[src/rtl/uart_pkg.sv]
// Shared UART receive-path definitions: FSM encodings, oversample geometry, RCREG FIFO entry.
// Latency: n/a (types and constants only).
// Backpressure: n/a.
package uart_pkg;

    typedef enum logic [2:0] {
        RX_IDLE  = 3'd0,
        RX_START = 3'd1,
        RX_DATA  = 3'd2,
        RX_BIT9  = 3'd3,
        RX_STOP  = 3'd4
    } rx_state_t;

    localparam int RX_OVERSAMPLE = 16;
    localparam int RX_TICK_W     = $clog2(RX_OVERSAMPLE);

    // Majority sample points inside one bit time, and the last tick of a bit.
    localparam logic [RX_TICK_W-1:0] RX_TICK_S0   = RX_TICK_W'(7);
    localparam logic [RX_TICK_W-1:0] RX_TICK_S1   = RX_TICK_W'(8);
    localparam logic [RX_TICK_W-1:0] RX_TICK_S2   = RX_TICK_W'(9);
    localparam logic [RX_TICK_W-1:0] RX_TICK_LAST = RX_TICK_W'(RX_OVERSAMPLE - 1);

    localparam int RX_FIFO_DEPTH = 2;
    localparam int RX_ENTRY_W    = 10;

    typedef struct packed {
        logic       ferr;
        logic       bit9;
        logic [7:0] data;
    } rx_entry_t;

    function automatic logic maj3(input logic a, input logic b, input logic c);
        return (a & b) | (a & c) | (b & c);
    endfunction

endpackage

[src/rtl/uart_rx_fifo.sv]
// RCREG holding FIFO, 2 x 10-bit; head entry is a register so the core sees registered data.
// Latency: push/pop visible at the outputs the cycle after the clock edge that applies them.
// Backpressure: none upstream; a push into a full FIFO without a same-cycle pop is dropped (caller flags overrun).
// Ports: clk, rst_n; push_vld/push_dat in; pop_vld in; head_dat, ne (non-empty), full out.
module uart_rx_fifo
    import uart_pkg::*;
(
    input  logic      clk,
    input  logic      rst_n,
    input  logic      push_vld,
    input  rx_entry_t push_dat,
    input  logic      pop_vld,
    output rx_entry_t head_dat,
    output logic      ne,
    output logic      full
);

    localparam logic [1:0] DEPTH = 2'(RX_FIFO_DEPTH);

    rx_entry_t  slot0;
    rx_entry_t  slot1;
    logic [1:0] cnt;
    logic [1:0] cnt_nxt;
    logic       pop_eff;
    logic       push_ok;

    // Pop is applied before push, so a full FIFO with a pop accepts the new entry.
    assign pop_eff = pop_vld && (cnt != 2'd0);
    assign push_ok = push_vld && ((cnt != DEPTH) || pop_eff);
    assign full    = (cnt == DEPTH);

    always_comb begin
        cnt_nxt = cnt;
        if (push_ok && !pop_eff) begin
            cnt_nxt = cnt + 2'd1;
        end else if (!push_ok && pop_eff) begin
            cnt_nxt = cnt - 2'd1;
        end
    end

    always_ff @(posedge clk or negedge rst_n) begin
        if (!rst_n) begin
            slot0 <= '0;
            slot1 <= '0;
            cnt   <= 2'd0;
            ne    <= 1'b0;
        end else begin
            cnt <= cnt_nxt;
            ne  <= (cnt_nxt != 2'd0);
            case ({push_ok, pop_eff})
                2'b10: begin
                    if (cnt == 2'd0) slot0 <= push_dat;
                    else             slot1 <= push_dat;
                end
                // Popping the last entry leaves slot0 stale on purpose: the
                // core keeps reading the last value while the FIFO is empty.
                2'b01: begin
                    if (cnt == DEPTH) slot0 <= slot1;
                end
                2'b11: begin
                    if (cnt == 2'd1) begin
                        slot0 <= push_dat;
                    end else begin
                        slot0 <= slot1;
                        slot1 <= push_dat;
                    end
                end
                default: ;
            endcase
        end
    end

    assign head_dat = slot0;

endmodule

[src/rtl/uart_rx_rsr.sv]
// UART receive shift register: RXD sync, 16x majority sampling, 8/9-bit framing, RCREG FIFO, FERR/OERR.
// Latency: frame pushed on the stop-bit tick-9 edge; RCREG/RCIF outputs update the following cycle.
// Backpressure: none on the line; a frame arriving into a full FIFO is dropped and sets sticky OERR.
// Ports: clk, rst_n, UART_RXD, rx_sample_en, cren, rx9, aden, rcreg_rd_en in;
//        rcreg_reg_out, rx9d_out, ferr_out, oerr_out, rxif_set_en, rx_busy out (all registered).
module uart_rx_rsr
    import uart_pkg::*;
#(
    parameter int SYNC_STAGES = 2
) (
    input  logic       clk,
    input  logic       rst_n,
    input  logic       UART_RXD,
    input  logic       rx_sample_en,
    input  logic       cren,
    input  logic       rx9,
    input  logic       aden,
    input  logic       rcreg_rd_en,
    output logic [7:0] rcreg_reg_out,
    output logic       rx9d_out,
    output logic       ferr_out,
    output logic       oerr_out,
    output logic       rxif_set_en,
    output logic       rx_busy
);

    logic [SYNC_STAGES-1:0] sync_q;
    logic                   rxd_s;
    logic                   rxd_q;

    rx_state_t              state;
    logic [RX_TICK_W-1:0]   tick_cnt;
    logic [2:0]             bit_cnt;
    logic [2:0]             samp;
    logic [8:0]             rsr;
    logic                   oerr;

    logic                   third;
    logic                   maj;
    logic                   bit_end;
    logic                   stop_eval;
    logic                   keep;
    logic                   push_vld;
    logic                   ovf;
    rx_entry_t              push_dat;
    rx_entry_t              head_dat;
    logic                   fifo_ne;
    logic                   fifo_full;

    // Synchroniser idles high so reset never looks like a start edge.
    always_ff @(posedge clk or negedge rst_n) begin
        if (!rst_n) begin
            sync_q <= '1;
            rxd_q  <= 1'b1;
        end else begin
            sync_q <= {sync_q[SYNC_STAGES-2:0], UART_RXD};
            rxd_q  <= rxd_s;
        end
    end

    assign rxd_s = sync_q[SYNC_STAGES-1];

    // STOP is judged at tick 9, before the tick-9 sample is registered, so
    // the live synchronised bit stands in for the third vote there.
    assign third     = (tick_cnt == RX_TICK_S2) ? rxd_s : samp[2];
    assign maj       = maj3(samp[0], samp[1], third);
    assign bit_end   = rx_sample_en && (tick_cnt == RX_TICK_LAST);
    assign stop_eval = (state == RX_STOP) && rx_sample_en && (tick_cnt == RX_TICK_S2);

    // Address-detect drops 9-bit data frames (9th bit clear).
    assign keep     = !(rx9 && aden && !rsr[8]);
    assign push_vld = stop_eval && cren && keep;
    assign ovf      = push_vld && fifo_full && !rcreg_rd_en;

    assign push_dat.ferr = !maj;
    assign push_dat.bit9 = rx9 ? rsr[8] : 1'b0;
    assign push_dat.data = rsr[7:0];

    always_ff @(posedge clk or negedge rst_n) begin
        if (!rst_n) begin
            state    <= RX_IDLE;
            tick_cnt <= '0;
            bit_cnt  <= 3'd0;
            samp     <= 3'b111;
            rsr      <= 9'd0;
            oerr     <= 1'b0;
            rx_busy  <= 1'b0;
        end else if (!cren) begin
            state   <= RX_IDLE;
            oerr    <= 1'b0;
            rx_busy <= 1'b0;
        end else begin
            if (ovf) oerr <= 1'b1;

            if (rx_sample_en) begin
                if (tick_cnt == RX_TICK_S0) samp[0] <= rxd_s;
                if (tick_cnt == RX_TICK_S1) samp[1] <= rxd_s;
                if (tick_cnt == RX_TICK_S2) samp[2] <= rxd_s;
                if (state != RX_IDLE) tick_cnt <= tick_cnt + 1'b1;
            end

            case (state)
                RX_IDLE: begin
                    if (!oerr && rxd_q && !rxd_s) begin
                        state    <= RX_START;
                        tick_cnt <= '0;
                        rx_busy  <= 1'b1;
                    end
                end
                RX_START: begin
                    if (bit_end) begin
                        if (maj) begin
                            state   <= RX_IDLE;
                            rx_busy <= 1'b0;
                        end else begin
                            state   <= RX_DATA;
                            bit_cnt <= 3'd0;
                        end
                    end
                end
                RX_DATA: begin
                    if (bit_end) begin
                        rsr[7:0] <= {maj, rsr[7:1]};
                        bit_cnt  <= bit_cnt + 3'd1;
                        if (bit_cnt == 3'd7) state <= rx9 ? RX_BIT9 : RX_STOP;
                    end
                end
                RX_BIT9: begin
                    if (bit_end) begin
                        rsr[8] <= maj;
                        state  <= RX_STOP;
                    end
                end
                RX_STOP: begin
                    // Leave at tick 9 so a start edge right after a short
                    // stop bit is still caught in IDLE.
                    if (stop_eval) begin
                        state   <= RX_IDLE;
                        rx_busy <= 1'b0;
                    end
                end
                default: begin
                    state   <= RX_IDLE;
                    rx_busy <= 1'b0;
                end
            endcase
        end
    end

    uart_rx_fifo u_fifo (
        .clk      (clk),
        .rst_n    (rst_n),
        .push_vld (push_vld),
        .push_dat (push_dat),
        .pop_vld  (rcreg_rd_en),
        .head_dat (head_dat),
        .ne       (fifo_ne),
        .full     (fifo_full)
    );

    assign rcreg_reg_out = head_dat.data;
    assign rx9d_out      = head_dat.bit9;
    assign ferr_out      = head_dat.ferr;
    assign oerr_out      = oerr;
    assign rxif_set_en   = fifo_ne;

endmodule

[config.mk]
export PLATFORM = asap7
export DESIGN_NAME = uart_rx_rsr
export DESIGN_NICKNAME = d
export VERILOG_FILES = /design/src/rtl/uart_pkg.sv /design/src/rtl/uart_rx_fifo.sv /design/src/rtl/uart_rx_rsr.sv
export SDC_FILE = /design/constraint.sdc
export NUM_CORES = 1
export LEC_CHECK = 0
export ABC_AREA = 0
export BUFFER_PORTS_ARGS = -buffer_cell BUFx2_ASAP7_75t_R
export CAP_MARGIN = 20
export CORE_ASPECT_RATIO = 0.9
export CORE_UTILIZATION = 50
export CORNER = WC
export DETAILED_ROUTE_END_ITERATION = 7
export PLACE_DENSITY = 0.7
export SYNTH_ARGS = -nofsm -noshare
export SYNTH_HDL_FRONTEND = slang
export SYNTH_SLANG_ARGS = --single-unit
export TNS_END_PERCENT = 50
[constraint.sdc]
# times in ps, capacitances in fF
create_clock -name clk -period 520 [get_ports clk]
set_input_delay 104 -clock clk [delete_from_list [all_inputs] [get_ports clk]]
set_output_delay 104 -clock clk [all_outputs]
set_load 1 [all_outputs]
=== Word-level counts from Yosys, hierarchy flattened ===
Index checks and enable logic that the tools add are counted.

* Add/subtract/negate cells: 4
* Multiply operators: 0
* Div/mod/pow operators: 0
* Magnitude comparators: 0
* Equality and inequality tests: 31
* Shift operators: 0
* Mux-type cells: 37
* Bitwise gates (word level): 5
* Reductions and logical operators: 43

{| class="wikitable"
|+ Operators by type and width
! operator !! number
|-
| $mux W10 || 5
|-
| $mux W3 || 11
|-
| $pmux W10 S3 || 1
|-
| $ne A3 B3 Y1 const B || 7
|-
| $pmux W10 S2 || 1
|-
| $reduce_and A3 Y1 || 6
|-
| $mux W4 || 4
|-
| $ne A2 B2 Y1 const B || 8
|-
| $logic_and A1 B1 Y1 || 15
|-
| $pmux W3 S5 || 1
|-
| $eq A4 B4 Y1 const B || 3
|-
| $reduce_and A5 Y1 || 2
|-
| $mux W1 || 9
|-
| $logic_not A1 Y1 || 8
|-
| $reduce_bool A2 Y1 || 4
|-
| $eq A2 B2 Y1 const B || 3
|-
| $eq A3 B2 Y1 const B || 2
|-
| $eq A3 B3 Y1 const B || 2
|-
| $mux W2 || 3
|-
| $pmux W3 S2 || 1
|-
| $reduce_and A6 Y1 || 1
|-
| $reduce_bool A3 Y1 || 2
|-
| $add A4 B1 Y4 const B || 1
|-
| $eq A2 B1 Y1 const B || 2
|-
| other kinds (14) || 18
|}

* Bits in registers: 50
* Latch bits: 0
* Bits in writable memories: 0
* ROM bits: 0
* Input port bits: 8
* Output and inout port bits: 13
* Logic and storage cells: 140
* Memories: 0

=== Logic depth before layout (Yosys ltp) ===
Gate-level depths: netlist (run 1).

* Depth after elaboration: 11
* Gate-level depth with buffers: 7
* Gate-level depth less buffers: 5

=== Modules after synthesis ===
A second synthesis (run 1) with hierarchy kept.

* Cells, all modules: 304
* Area, all modules: 41.947 um2

{| class="wikitable"
|+ By module, submodules not included
! module !! instances !! cells an instance !! area each (um2) !! sequential area each (um2)
|-
| uart_rx_rsr || 1 || 163 || 22.570 || 10.235
|-
| uart_rx_fifo || 1 || 141 || 19.377 || 8.719
|}

=== Worst setup path after synthesis (run 1) ===
No wires, ideal clock.

* Path kind: register to register
* Start: register tick_cnt[0]
* End: register rsr[1]
* Setup time: 37.9 ps
* Arrival: 406.5 ps
* Required time: 482.1 ps
* Setup slack: 75.6 ps
* Stages on the path, launching flop included: 7
* Path buffers: 2
* Period minus slack after synthesis: 444.4 ps
* Cell sequence: DFFASRHQNx1 -> BUFx6f -> OR2x2 -> OR4x1 -> OR5x1 -> BUFx6f -> AOI21x1

* Longest elaborated chain between the ends: 3

{| class="wikitable"
|+ RTL lines
! what !! RTL line !! RTL
|-
| start: declaration || uart_rx_rsr.sv:32 || <nowiki>logic [RX_TICK_W-1:0] tick_cnt;</nowiki>
|-
| start signal: assignment || uart_rx_rsr.sv:99 || <nowiki>if (state != RX_IDLE) tick_cnt <= tick_cnt + 1'b1;</nowiki>
|-
| $eq A4 B4 Y1 || uart_rx_rsr.sv:67 || <nowiki>assign bit_end = rx_sample_en && (tick_cnt == RX_TICK_LAST);</nowiki>
|-
| $logic_and A1 B1 Y1 || uart_rx_rsr.sv:67 ||
|-
| $reduce_and A3 Y1 (no line) || - ||
|-
| end signal: assignment || uart_rx_rsr.sv:123 || <nowiki>rsr[7:0] <= {maj, rsr[7:1]};</nowiki>
|-
| end: declaration || uart_rx_rsr.sv:35 || <nowiki>logic [8:0] rsr;</nowiki>
|}

Every way passes these cells.
A chain may end at the register's enable or synchronous reset.

=== Final worst setup path (run 1) ===
* Start: register tick_cnt[0]
* End: register u_fifo.slot1[8] in the netlist's numbering

* Longest elaborated chain between the ends: 8
* Elaborated cells between the ends (all ways): 12
* Those cells by class: eq/ne: 5; mux: 1; reduce/logical: 6

{| class="wikitable"
|+ RTL lines
! what !! RTL line !! RTL
|-
| $eq A4 B4 Y1 (*) || uart_rx_rsr.sv:68 || <nowiki>assign stop_eval = (state == RX_STOP) && rx_sample_en && (tick_cnt == RX_TICK_S2);</nowiki>
|-
| $logic_and A1 B1 Y1 (*) || uart_rx_rsr.sv:68 ||
|-
| $logic_and A1 B1 Y1 (*) (2 in a row) || uart_rx_rsr.sv:72 || <nowiki>assign push_vld = stop_eval && cren && keep;</nowiki>
|-
| $logic_and A1 B1 Y1 (*) || uart_rx_fifo.sv:29 || <nowiki>assign push_ok = push_vld && ((cnt != DEPTH) || pop_eff);</nowiki>
|-
| $eq A2 B2 Y1 || uart_rx_fifo.sv:50 || <nowiki>case ({push_ok, pop_eff})</nowiki>
|-
| $ne A2 B2 Y1 (no line) / $reduce_bool A2 Y1 (equally long branches) || - ||
|-
| $reduce_and A3 Y1 (no line) || - ||
|-
| end signal: assignment || uart_rx_fifo.sv:53 || <nowiki>else slot1 <= push_dat;</nowiki>
|-
| end signal: assignment || uart_rx_fifo.sv:65 || <nowiki>slot1 <= push_dat;</nowiki>
|-
| end: declaration || uart_rx_fifo.sv:21 || <nowiki>rx_entry_t slot1;</nowiki>
|}

Mark *: on every way between the ends. The rest lies on a longest branch, timed or not.

==> impl_metrics.prom, run 1 <==
# TYPE chip_impl_metric gauge
chip_impl_info{name="status",value="completed"} 1
chip_impl_metric{name="overflow",unit=""} 0
chip_impl_metric{name="cpPeakStageDelay",unit="ps"} 113
chip_impl_metric{name="via_count_of_the_first_global_routing_pass",unit=""} 2895
chip_impl_metric{name="setup_total_negative_slack",unit="ps"} 0
chip_impl_metric{name="finalWirelength",unit="um"} 842
chip_impl_metric{name="finalClockSkew",unit="ps"} 12.29
chip_impl_metric{name="ant_nets",unit=""} 0
chip_impl_metric{name="final_layout_size_suffix_gt1_share",unit="%"} 26.65
chip_impl_metric{name="critical_path_maximum_fanout",unit=""} 10
chip_impl_metric{name="syn-instance-count",unit=""} 338
chip_impl_info{name="crit_path_top_delay_cell",value="DFFASRHQNx1"} 1
chip_impl_metric{name="synth_seq_area_share",unit="%"} 41.22
chip_impl_info{name="critical_path_class",value="flop to flop"} 1
chip_impl_info{name="synthTopCellsByArea",value="DFFASRHQNx1 (41%), AO21x1 (8.0%), AND3x1 (5.7%)"} 1
chip_impl_metric{name="routedWlPerCell",unit="um"} 1.773
chip_impl_metric{name="tritoncts_num_sinks",unit=""} 50
chip_impl_info{name="synth_largest_area_cell",value="DFFASRHQNx1"} 1
chip_impl_metric{name="fin_crit",unit="ps"} 476.5
chip_impl_metric{name="numCtsBuffers",unit=""} 5
chip_impl_metric{name="drv.max_cap_violation_count",unit=""} 0
chip_impl_metric{name="finalHoldViolations",unit=""} 0
chip_impl_metric{name="setup_viol",unit=""} 0
chip_impl_metric{name="final_util",unit="%"} 57.61
chip_impl_metric{name="n_antenna_cell",unit=""} 0
chip_impl_metric{name="buffer_ports.inserted",unit=""} 20
chip_impl_metric{name="globalRoutem4Util",unit="%"} 1.712
chip_impl_metric{name="gp_congestion",unit=""} 0.5565
chip_impl_metric{name="largest_net_degree_at_the_start_of_global_routing",unit=""} 34
chip_impl_metric{name="power.ir.vdd_worst",unit="mV"} 1.818
chip_impl_info{name="grt_setup_unrepaired",value="no"} 1
chip_impl_metric{name="synth.lib_cells_used.distinct",unit=""} 30
chip_impl_metric{name="fin_total_pwr",unit="mW"} 0.2217
chip_impl_metric{name="final_net_count",unit=""} 417
chip_impl_info{name="cpLargestDelayFamily",value="simple AND/OR/NAND/NOR gates"} 1
chip_impl_metric{name="firstDrtPassIters",unit=""} 4
chip_impl_metric{name="synth.yosys.warnings",unit=""} 1
chip_impl_metric{name="synth_seq_cells",unit=""} 50
chip_impl_metric{name="m3_usage",unit="%"} 14.66
chip_impl_metric{name="pwr_density_cell",unit="nW/um2"} 4300
chip_impl_metric{name="groute.usage.overall",unit="%"} 7.815
chip_impl_metric{name="floorplan.die.height",unit="um"} 11.10
chip_impl_metric{name="floorplan.die_area",unit="um2"} 134.4
chip_impl_metric{name="pin_count",unit=""} 21
chip_impl_metric{name="detail_route.vias_per_cell",unit=""} 6.914
chip_impl_metric{name="netlist_area",unit="um2"} 45.99
chip_impl_metric{name="slew_viol_final",unit=""} 0
chip_impl_metric{name="area_delta_synth_final",unit="%"} 12.11
chip_impl_info{name="cts_tree",value="built"} 1
chip_impl_metric{name="holdBufCountCts",unit=""} 1
chip_impl_metric{name="clock_tree.buffer_depth",unit=""} 2
chip_impl_metric{name="grt_pass1_wl",unit="um"} 1395
chip_impl_metric{name="grtUsagem2",unit="%"} 20.57
chip_impl_metric{name="ctsHtreeMaxLevel",unit=""} 2
chip_impl_metric{name="initial_utilization",unit="%"} 51.38
chip_impl_metric{name="row_count",unit=""} 33
chip_impl_metric{name="reg_clk_slew_reported_paths",unit="ps"} 70
chip_impl_metric{name="timing.critical_path.required",unit="ps"} 581
chip_impl_metric{name="timing.slew.headroom",unit="%"} 27.43
chip_impl_info{name="timing.critical_path.from_type",value="flop"} 1
chip_impl_metric{name="core_region_area",unit="um2"} 89.49
chip_impl_metric{name="cts_setup_buffers",unit=""} 0
chip_impl_metric{name="finalCritPeriodShare",unit="%"} 91.64
chip_impl_info{name="cts-root-buf",value="BUFx2"} 1
chip_impl_metric{name="timing.fmax",unit="GHz"} 2.099
chip_impl_metric{name="floorplan.die.width",unit="um"} 12.11
chip_impl_metric{name="dp_hpwl",unit="um"} 641.4
chip_impl_metric{name="synth_top_cell_area_share",unit="%"} 41.22
chip_impl_metric{name="crit_buf_inv",unit=""} 1
chip_impl_metric{name="tightestPinTransition",unit="ps"} 232.2
chip_impl_metric{name="detail_route.iter0.violations",unit=""} 129
chip_impl_metric{name="leakage",unit="nW"} 528.8
chip_impl_metric{name="post-route-drc-count",unit=""} 0
chip_impl_info{name="min-delay-path-class",value="input pin to flop"} 1
chip_impl_metric{name="routed_via_count",unit=""} 3284
chip_impl_metric{name="worstSkewPairLatency",unit="ps"} 88
chip_impl_info{name="path_cells",value="BUFx2 -> NOR2x1 -> AND4x1 -> AND3x1 -> AND2x2 -> AO21x1"} 1
chip_impl_metric{name="post_cts.resized_instances",unit=""} 0
chip_impl_metric{name="post_synth.cell_area_avg",unit="um2"} 0.1361
chip_impl_info{name="globalRoute.busiestLayer",value="M2"} 1
chip_impl_metric{name="worstPathArrival",unit="ps"} 538
chip_impl_info{name="critical_path.endpoint_type",value="flop"} 1
==> placed cells by master (no fill, tap or decap), drive strengths merged, types with 19 or more instances in the layout <==
cell,count
AND2,24
AND3,30
AO21,42
AOI21,21
BUF,43
DFFASRHQN,50
INV,37
NAND2,21
OA21,19
TIEHI,50
==> cell usage after synthesis <==
library cell / number
AND2x2: 24
NAND3x1: 2
AND5x2: 1
DFFASRHQNx1: 50
BUFx6f: 2
OA211x2: 5
NOR2x1: 5
TIEHIx1: 1
AO21x1: 42
OA31x2: 4
OR5x1: 3
OR2x2: 1
AOI221x1: 1
AND5x1: 3
OA22x2: 8
BUFx2: 21
XNOR2x2: 1
AOI211x1: 1
AO221x1: 1
NAND2x1: 20
NAND2x2: 1
AND3x1: 30
AND4x1: 9
OA21x2: 19
INVx1: 35
OAI21x1: 13
OR3x1: 6
AO32x1: 2
AOI21x1: 21
OR4x1: 6
==> kinds of logic (layout without fill, tap and decap cells) <==
group	Yosys count	in the layout	synth area share, %
other	1	50	0.09512
AOI/OAI and AO/OA	117	117	28.19
buffers and inverters	58	80	7.292
and+or+nand+nor	111	111	22.86
xor gates and xnor gates	1	1	0.3488
DFF	50	50	41.22
==> where the power goes <==
| part | total [mW] | internal (mW) | switching, mW |
|---|---|---|---|
| clock | 0.0379 | 0.00950 | 0.0284 |
| sequential | 0.0977 | 0.0872 | 0.0104 |
| combinational | 0.0861 | 0.0391 | 0.0466 |
| total | 0.222 | 0.136 | 0.0854 |
==> worst reg2reg max path, stage by stage, from the launching register on <==
cell         delay [ps]
DFFASRHQNx1         113
BUFx2                52
NOR2x1               36
AND4x1               88
AND3x1               95
AND2x2               45
AO21x1               22
==> stage by stage <==
stage	instances	instance area [um2]	setup slack (ps)	hold slack, ps
6_report	475	51.55	43.49	29.08
2_1_floorplan	387	48.13	75.64	61.16
3_5_place_dp	467	50.94	48.06	68.21
3_3_place_gp	467	50.94	53.43	67.51
5_1_grt	475	51.55	33.34	18.62
4_1_cts	475	51.55	46.47	24.70
==> cell type report <==
class | instances | area, um2
fillers | 491 | 37.94
multi-input cells | 229 | 23.63
flip-flops and latches | 50 | 18.95
repair buffers | 38 | 2.785
tie cells | 50 | 2.187
well taps | 66 | 1.925
inverters | 35 | 1.531
clock buffers | 5 | 0.3645
clock inverters | 2 | 0.1750
==> final timing paths <==
check / depth (start not counted) / endpoint / start / slack [ps]
min in group asynchronous: 1 / tick_cnt[0] / rst_n / 49
max in group asynchronous: 2 / u_fifo.slot1[8] / rst_n / 318
worst min register to register: 1 / sync_q[1] / sync_q[0] / 65
worst max register to register: 6 / u_fifo.slot1[8] / tick_cnt[0] / 43
worst max-delay path: 6 / u_fifo.slot1[8] / tick_cnt[0] / 43
worst min-delay path: 2 / sync_q[0] / UART_RXD / 29
==> sequential cells by signal, summed over array words and instances (netlist names) <==
name / cells
oerr_out: 1
state: 3
u_fifo.cnt: 2
bit_cnt: 3
tick_cnt: 4
u_fifo.ne: 1
samp: 3
u_fifo.slot1: 10
rx_busy: 1
rxd_q: 1
u_fifo.head_dat: 10
sync_q: 2
rsr: 9
==> routing by layer <==
metal  vias up  routed length, um
M1        1277                  -
M2        1832                355
M3         163                394
M4          12                 81
M5           0                 11
M6           0                  0
M7           -                  0
No activity file was read; power rests on OpenSTA's default activity.
==> run 2, diff against run 1 <==
==> constraint.sdc (replaced) <==
# times in ps, capacitances in fF
create_clock -name clk -period 549 [get_ports clk]
set_input_delay 109.8 -clock clk [delete_from_list [all_inputs] [get_ports clk]]
set_output_delay 109.8 -clock clk [all_outputs]
set_load 1 [all_outputs]
==> impl_metrics.prom, run 2 (synthesis results as in run 1) <==
# TYPE chip_impl_metric gauge
chip_impl_metric{name="floorplan.die.width",unit="um"} 12.11
chip_impl_info{name="status",value="completed"} 1
chip_impl_info{name="grt_setup_unrepaired",value="no"} 1
chip_impl_metric{name="final_util",unit="%"} 57.58
chip_impl_metric{name="drv.max_cap_violation_count",unit=""} 0
chip_impl_metric{name="clock_tree.buffer_depth",unit=""} 2
chip_impl_metric{name="finalWirelength",unit="um"} 840
chip_impl_metric{name="setup_total_negative_slack",unit="ps"} 0
chip_impl_metric{name="worstSkewPairLatency",unit="ps"} 85
chip_impl_metric{name="routed_via_count",unit=""} 3348
chip_impl_info{name="layout.cells.most_common_list",value="DFFASRHQNx1 (50), TIEHIx1 (50), AO21x1 (42)"} 1
chip_impl_metric{name="firstDrtPassIters",unit=""} 3
chip_impl_metric{name="grt_pass1_wl",unit="um"} 1389
chip_impl_metric{name="numCtsBuffers",unit=""} 5
chip_impl_metric{name="cts_setup_buffers",unit=""} 0
chip_impl_info{name="timing.critical_path.from_type",value="flop"} 1
chip_impl_metric{name="largest_net_degree_at_the_start_of_global_routing",unit=""} 36
chip_impl_metric{name="n_antenna_cell",unit=""} 0
chip_impl_metric{name="number_of_fill_cells",unit=""} 516
chip_impl_metric{name="holdBufCountCts",unit=""} 0
chip_impl_metric{name="row_count",unit=""} 33
chip_impl_metric{name="setup_viol",unit=""} 0
chip_impl_info{name="crit_path_top_delay_cell",value="DFFASRHQNx1"} 1
chip_impl_metric{name="pwr_density_cell",unit="nW/um2"} 4225
chip_impl_info{name="min-delay-path-class",value="input pin to flop"} 1
chip_impl_metric{name="detail_route.vias_per_cell",unit=""} 7.093
chip_impl_metric{name="cpPeakStageDelay",unit="ps"} 117
chip_impl_metric{name="fin_crit",unit="ps"} 489.0
chip_impl_metric{name="dp_hpwl",unit="um"} 629
chip_impl_metric{name="critical_path_maximum_fanout",unit=""} 8
chip_impl_metric{name="final_layout_size_suffix_gt1_share",unit="%"} 26.11
chip_impl_metric{name="ctsHtreeMaxLevel",unit=""} 2
chip_impl_metric{name="power.ir.vdd_worst",unit="mV"} 2.261
chip_impl_metric{name="tightestPinTransition",unit="ps"} 249.1
chip_impl_info{name="cts_tree",value="built"} 1
chip_impl_metric{name="core_region_area",unit="um2"} 89.49
chip_impl_metric{name="finalClockSkew",unit="ps"} 9.513
chip_impl_metric{name="timing.slew.headroom",unit="%"} 22.14
chip_impl_metric{name="detail_route.iter0.violations",unit=""} 95
chip_impl_info{name="critical_path_class",value="flop to flop"} 1
chip_impl_metric{name="worstPathArrival",unit="ps"} 545
chip_impl_metric{name="finalHoldViolations",unit=""} 0
chip_impl_metric{name="post_cts.resized_instances",unit=""} 0
chip_impl_metric{name="slew_viol_final",unit=""} 0
chip_impl_metric{name="via_count_of_the_first_global_routing_pass",unit=""} 2900
chip_impl_metric{name="timing.critical_path.required",unit="ps"} 605
chip_impl_metric{name="leakage",unit="nW"} 527.5
chip_impl_info{name="path_cells",value="OR2x2 -> OR4x1 -> OR5x1 -> BUFx2 -> AOI21x1"} 1
chip_impl_metric{name="reg_clk_slew_reported_paths",unit="ps"} 67
chip_impl_metric{name="ant_nets",unit=""} 0
chip_impl_metric{name="floorplan.die.height",unit="um"} 11.10
chip_impl_info{name="critical_path.endpoint_type",value="flop"} 1
chip_impl_info{name="cts-root-buf",value="BUFx2"} 1
chip_impl_metric{name="buffer_ports.inserted",unit=""} 20
chip_impl_metric{name="initial_utilization",unit="%"} 51.38
chip_impl_metric{name="finalCritPeriodShare",unit="%"} 89.07
chip_impl_metric{name="routedWlPerCell",unit="um"} 1.780
chip_impl_metric{name="groute.usage.overall",unit="%"} 7.772
chip_impl_metric{name="regArea",unit="um2"} 18.95
chip_impl_metric{name="post-route-drc-count",unit=""} 0
chip_impl_metric{name="area_delta_synth_final",unit="%"} 12.05
chip_impl_metric{name="timing.fmax",unit="GHz"} 2.045
chip_impl_metric{name="multi_input_area",unit="um2"} 23.63
chip_impl_metric{name="pin_count",unit=""} 21
chip_impl_metric{name="gp_congestion",unit=""} 0.5609
chip_impl_metric{name="tritoncts_num_sinks",unit=""} 50
chip_impl_metric{name="floorplan.die_area",unit="um2"} 134.4
chip_impl_metric{name="overflow",unit=""} 0
chip_impl_metric{name="final_net_count",unit=""} 413
-- run 2: worst max-delay path: cells and delay by family (launching register included) --
| kind | cells | cell delay, ps |
|---|---|---|
| flip-flops | 1 | 117 |
| AND/OR/NAND/NOR | 3 | 249 |
| buffers and inverters | 1 | 69 |
| AO/OA/AOI/OAI | 1 | 24 |
-- run 2: metal layers --
layer,GRT usage (%),routed length (um),vias to the layer above
M7,0,0,-
M6,0,0,0
M5,1.274,10,0
M4,1.623,86,11
M3,14.22,382,209
M2,20.92,360,1858
M1,-,-,1270
-- run 2: final timing paths --
check,endpoint,depth (start not counted),slack (ps),start
max,rsr[5],5,60,tick_cnt[3]
min,sync_q[0],1,12,UART_RXD
max reg2reg,rsr[5],5,60,tick_cnt[3]
min reg2reg,sync_q[1],1,65,sync_q[0]
max in group asynchronous,u_fifo.cnt[1],2,311,rst_n
min in group asynchronous,tick_cnt[1],1,62,rst_n
-- run 2: cell type report --
type / instances / area share, %
multi-input cells: 229 / 45.87
tie cells: 50 / 4.244
clock buffers: 8 / 1.585
flip-flops and latches: 50 / 36.79
well taps: 66 / 3.735
inverters: 35 / 2.971
repair buffers: 34 / 4.810
-- run 2: power by group --
group          leakage (nW)  switching (mW)  internal [mW]
Clock                  13.2          0.0253         0.0195
Sequential              128          0.0104         0.0826
Combinational           386          0.0431         0.0363
-- run 2: per-stage QoR --
| step | worst slack [ps] | hold slack [ps] | cells | cell area (um2) | power [mW] |
|---|---|---|---|---|---|
| after floorplan | 104.6 | 66.96 | 387 | 48.13 | 0.1636 |
| after global placement | 64.67 | 67.33 | 464 | 50.71 | 0.1744 |
| after detailed placement | 56.63 | 68.10 | 464 | 50.71 | 0.1747 |
| after CTS | 62.23 | 7.091 | 472 | 51.53 | 0.2187 |
| after global routing | 50.61 | 0.005634 | 472 | 51.53 | 0.2271 |
| final | 60.02 | 11.74 | 472 | 51.53 | 0.2177 |
==> run 3, diff against run 2 <==
--- a/config.mk
+++ b/config.mk
@@ -9,10 +9,9 @@
 export BUFFER_PORTS_ARGS = -buffer_cell BUFx2_ASAP7_75t_R
 export CAP_MARGIN = 20
 export CORE_ASPECT_RATIO = 0.9
-export CORE_UTILIZATION = 50
+export CORE_UTILIZATION = 30
 export CORNER = WC
 export DETAILED_ROUTE_END_ITERATION = 7
-export PLACE_DENSITY = 0.7
 export SYNTH_ARGS = -nofsm -noshare
 export SYNTH_HDL_FRONTEND = slang
 export SYNTH_SLANG_ARGS = --single-unit
==> impl_metrics.prom, run 3 (synthesis results as in run 1) <==
# TYPE chip_impl_metric gauge
chip_impl_metric{name="buffer_ports.inserted",unit=""} 20
chip_impl_metric{name="finalHoldViolations",unit=""} 0
chip_impl_info{name="timing.critical_path.from_type",value="flop"} 1
chip_impl_metric{name="m4_length",unit="um"} 68
chip_impl_metric{name="routed_via_count",unit=""} 3301
chip_impl_info{name="cts-root-buf",value="BUFx4"} 1
chip_impl_info{name="status",value="completed"} 1
chip_impl_metric{name="fin_total_pwr",unit="mW"} 0.2265
chip_impl_metric{name="area_delta_synth_final",unit="%"} 13.98
chip_impl_metric{name="whs",unit="ps"} 17.48
chip_impl_metric{name="ctsHtreeMaxLevel",unit=""} 2
chip_impl_metric{name="reg2reg_setup_slack",unit="ps"} 59
chip_impl_metric{name="wl_m2",unit="um"} 382
chip_impl_metric{name="timing.slew.headroom",unit="%"} 17.76
chip_impl_metric{name="core_region_area",unit="um2"} 151.1
chip_impl_metric{name="dpl-instance-area",unit="um2"} 51.44
chip_impl_metric{name="power.ir.vdd_worst",unit="mV"} 1.586
chip_impl_metric{name="routedWlPerCell",unit="um"} 1.808
chip_impl_metric{name="detail_route.vias_per_cell",unit=""} 6.682
chip_impl_info{name="critical_path_class",value="flop to flop"} 1
chip_impl_metric{name="worstPathArrival",unit="ps"} 545
chip_impl_info{name="grt_setup_unrepaired",value="no"} 1
chip_impl_metric{name="worstSkewPairLatency",unit="ps"} 86
chip_impl_metric{name="floorplan.die.height",unit="um"} 13.75
chip_impl_metric{name="fin_crit",unit="ps"} 489.7
chip_impl_metric{name="firstDrtPassIters",unit=""} 2
chip_impl_metric{name="floorplan.die_area",unit="um2"} 206.9
chip_impl_metric{name="drv.max_cap_violation_count",unit=""} 0
chip_impl_metric{name="via_count_of_the_first_global_routing_pass",unit=""} 2972
chip_impl_info{name="hold_start",value="UART_RXD"} 1
chip_impl_metric{name="finalClockSkew",unit="ps"} 6.160
chip_impl_info{name="path_cells",value="OR2x2 -> OR4x1 -> OR5x1 -> BUFx2 -> AOI21x1"} 1
chip_impl_metric{name="final_net_count",unit=""} 415
chip_impl_metric{name="tightestPinTransition",unit="ps"} 263.2
chip_impl_metric{name="cpPeakStageDelay",unit="ps"} 120
chip_impl_metric{name="pin_count",unit=""} 21
chip_impl_metric{name="slew_viol_final",unit=""} 0
chip_impl_metric{name="post-route-drc-count",unit=""} 0
chip_impl_metric{name="setup_ws",unit="ps"} 59.27
chip_impl_metric{name="detail_route.iter0.violations",unit=""} 57
chip_impl_metric{name="r2r.worst_path.cells",unit=""} 5
chip_impl_metric{name="hold_critical_path_depth",unit=""} 1
chip_impl_metric{name="critical_path_maximum_fanout",unit=""} 8
chip_impl_metric{name="gp_congestion",unit=""} 0.5407
chip_impl_metric{name="n_antenna_cell",unit=""} 0
chip_impl_info{name="layout.cells.most_common_list",value="DFFASRHQNx1 (50), TIEHIx1 (50), AO21x1 (42)"} 1
chip_impl_metric{name="largest_net_degree_at_the_start_of_global_routing",unit=""} 38
chip_impl_metric{name="reg_clk_slew_reported_paths",unit="ps"} 44
chip_impl_metric{name="dp_hpwl",unit="um"} 665.6
chip_impl_info{name="r2r-start",value="tick_cnt[3]"} 1
chip_impl_metric{name="clock_tree.buffer_depth",unit=""} 2
chip_impl_metric{name="timing.critical_path.required",unit="ps"} 604
chip_impl_metric{name="post-place-ws",unit="ps"} 51.86
chip_impl_metric{name="setup_total_negative_slack",unit="ps"} 0
chip_impl_metric{name="overflow",unit=""} 0
chip_impl_info{name="critical_path.endpoint_type",value="flop"} 1
chip_impl_metric{name="ant_nets",unit=""} 0
chip_impl_metric{name="post_cts.resized_instances",unit=""} 0
chip_impl_info{name="startpoint",value="tick_cnt[3]"} 1
chip_impl_metric{name="leakage",unit="nW"} 534.9
chip_impl_metric{name="holdBufCountCts",unit=""} 0
chip_impl_metric{name="crit_buf_inv",unit=""} 1
chip_impl_info{name="highest_metal_used",value="M5"} 1
chip_impl_metric{name="tritoncts_num_sinks",unit=""} 50
chip_impl_metric{name="initial_utilization",unit="%"} 30.43
chip_impl_metric{name="groute.usage.overall",unit="%"} 5.265
chip_impl_metric{name="final_layout_size_suffix_gt1_share",unit="%"} 26.47
chip_impl_metric{name="grt_pass1_wl",unit="um"} 1450
chip_impl_info{name="crit_path_top_delay_cell",value="OR5x1"} 1
chip_impl_info{name="rr_endpoint",value="rsr[1]"} 1
chip_impl_metric{name="cts_setup_buffers",unit=""} 0
chip_impl_info{name="hold_path_end",value="sync_q[0]"} 1
chip_impl_metric{name="timing.fmax",unit="GHz"} 2.042
chip_impl_info{name="min-delay-path-class",value="input pin to flop"} 1
chip_impl_metric{name="wl_m3",unit="um"} 428
chip_impl_metric{name="setup_viol",unit=""} 0
chip_impl_info{name="cts_tree",value="built"} 1
chip_impl_metric{name="finalWirelength",unit="um"} 893
chip_impl_metric{name="numCtsBuffers",unit=""} 5
chip_impl_metric{name="pwr_density_cell",unit="nW/um2"} 4321
chip_impl_info{name="cpLargestDelayFamily",value="simple AND/OR/NAND/NOR gates"} 1
chip_impl_metric{name="floorplan.die.width",unit="um"} 15.05
chip_impl_metric{name="finalInstanceArea",unit="um2"} 52.42
chip_impl_metric{name="finalCritPeriodShare",unit="%"} 89.20
chip_impl_metric{name="row_count",unit=""} 43
-- run 3: changes by cell type in the layout (fill, tap and decap cells not counted), sizes merged --
| cell | before | now |
|---|---|---|
| BUF | 42 | 43 |
| INV | 35 | 36 |
-- run 3: worst max-delay path by stage --
stage	slack (ps)	cells after the start	endpoint
2_1_floorplan	105	6	rsr[1]
5_1_grt	50	5	rsr[1]
3_5_place_dp	52	6	rsr[1]
6_report	59	5	rsr[1]
3_3_place_gp	58	6	rsr[1]
4_1_cts	61	5	rsr[1]
-- run 3: cell type report --
class | instances | area (um2)
fillers | 716 | 98.68
multi-input cells | 229 | 23.63
flip-flops and latches | 50 | 18.95
repair buffers | 36 | 2.624
well taps | 86 | 2.508
tie cells | 50 | 2.187
inverters | 35 | 1.531
clock buffers | 7 | 0.8894
clock inverters | 1 | 0.08748
-- run 3: through the flow --
step                std cells  utilization, %
CTS                       494           34.69
detailed placement        486           34.04
floorplan                 387               -
finish                    494           34.69
global route              494           34.69
global placement          486           34.04
-- run 3: routing by layer --
layer	GRT usage, %	vias to the layer above
M1	-	1274
M5	1.258	0
M2	13.02	1850
M4	1.109	11
M3	10.28	166
M6	0	0
M7	0	-
-- run 3: report_power, final --
group	internal [mW]	switching (mW)	total (mW)
clock	0.0244	0.0277	0.0521
combinational	0.0369	0.0445	0.0818
sequential	0.0826	0.00982	0.0926
total	0.144	0.0820	0.226
-- run 3: worst register-to-register path, stage delays in order (launching register included) --
cell         delay, ps
DFFASRHQNx1        111
OR2x2               50
OR4x1               83
OR5x1              121
BUFx2               70
AOI21x1             25
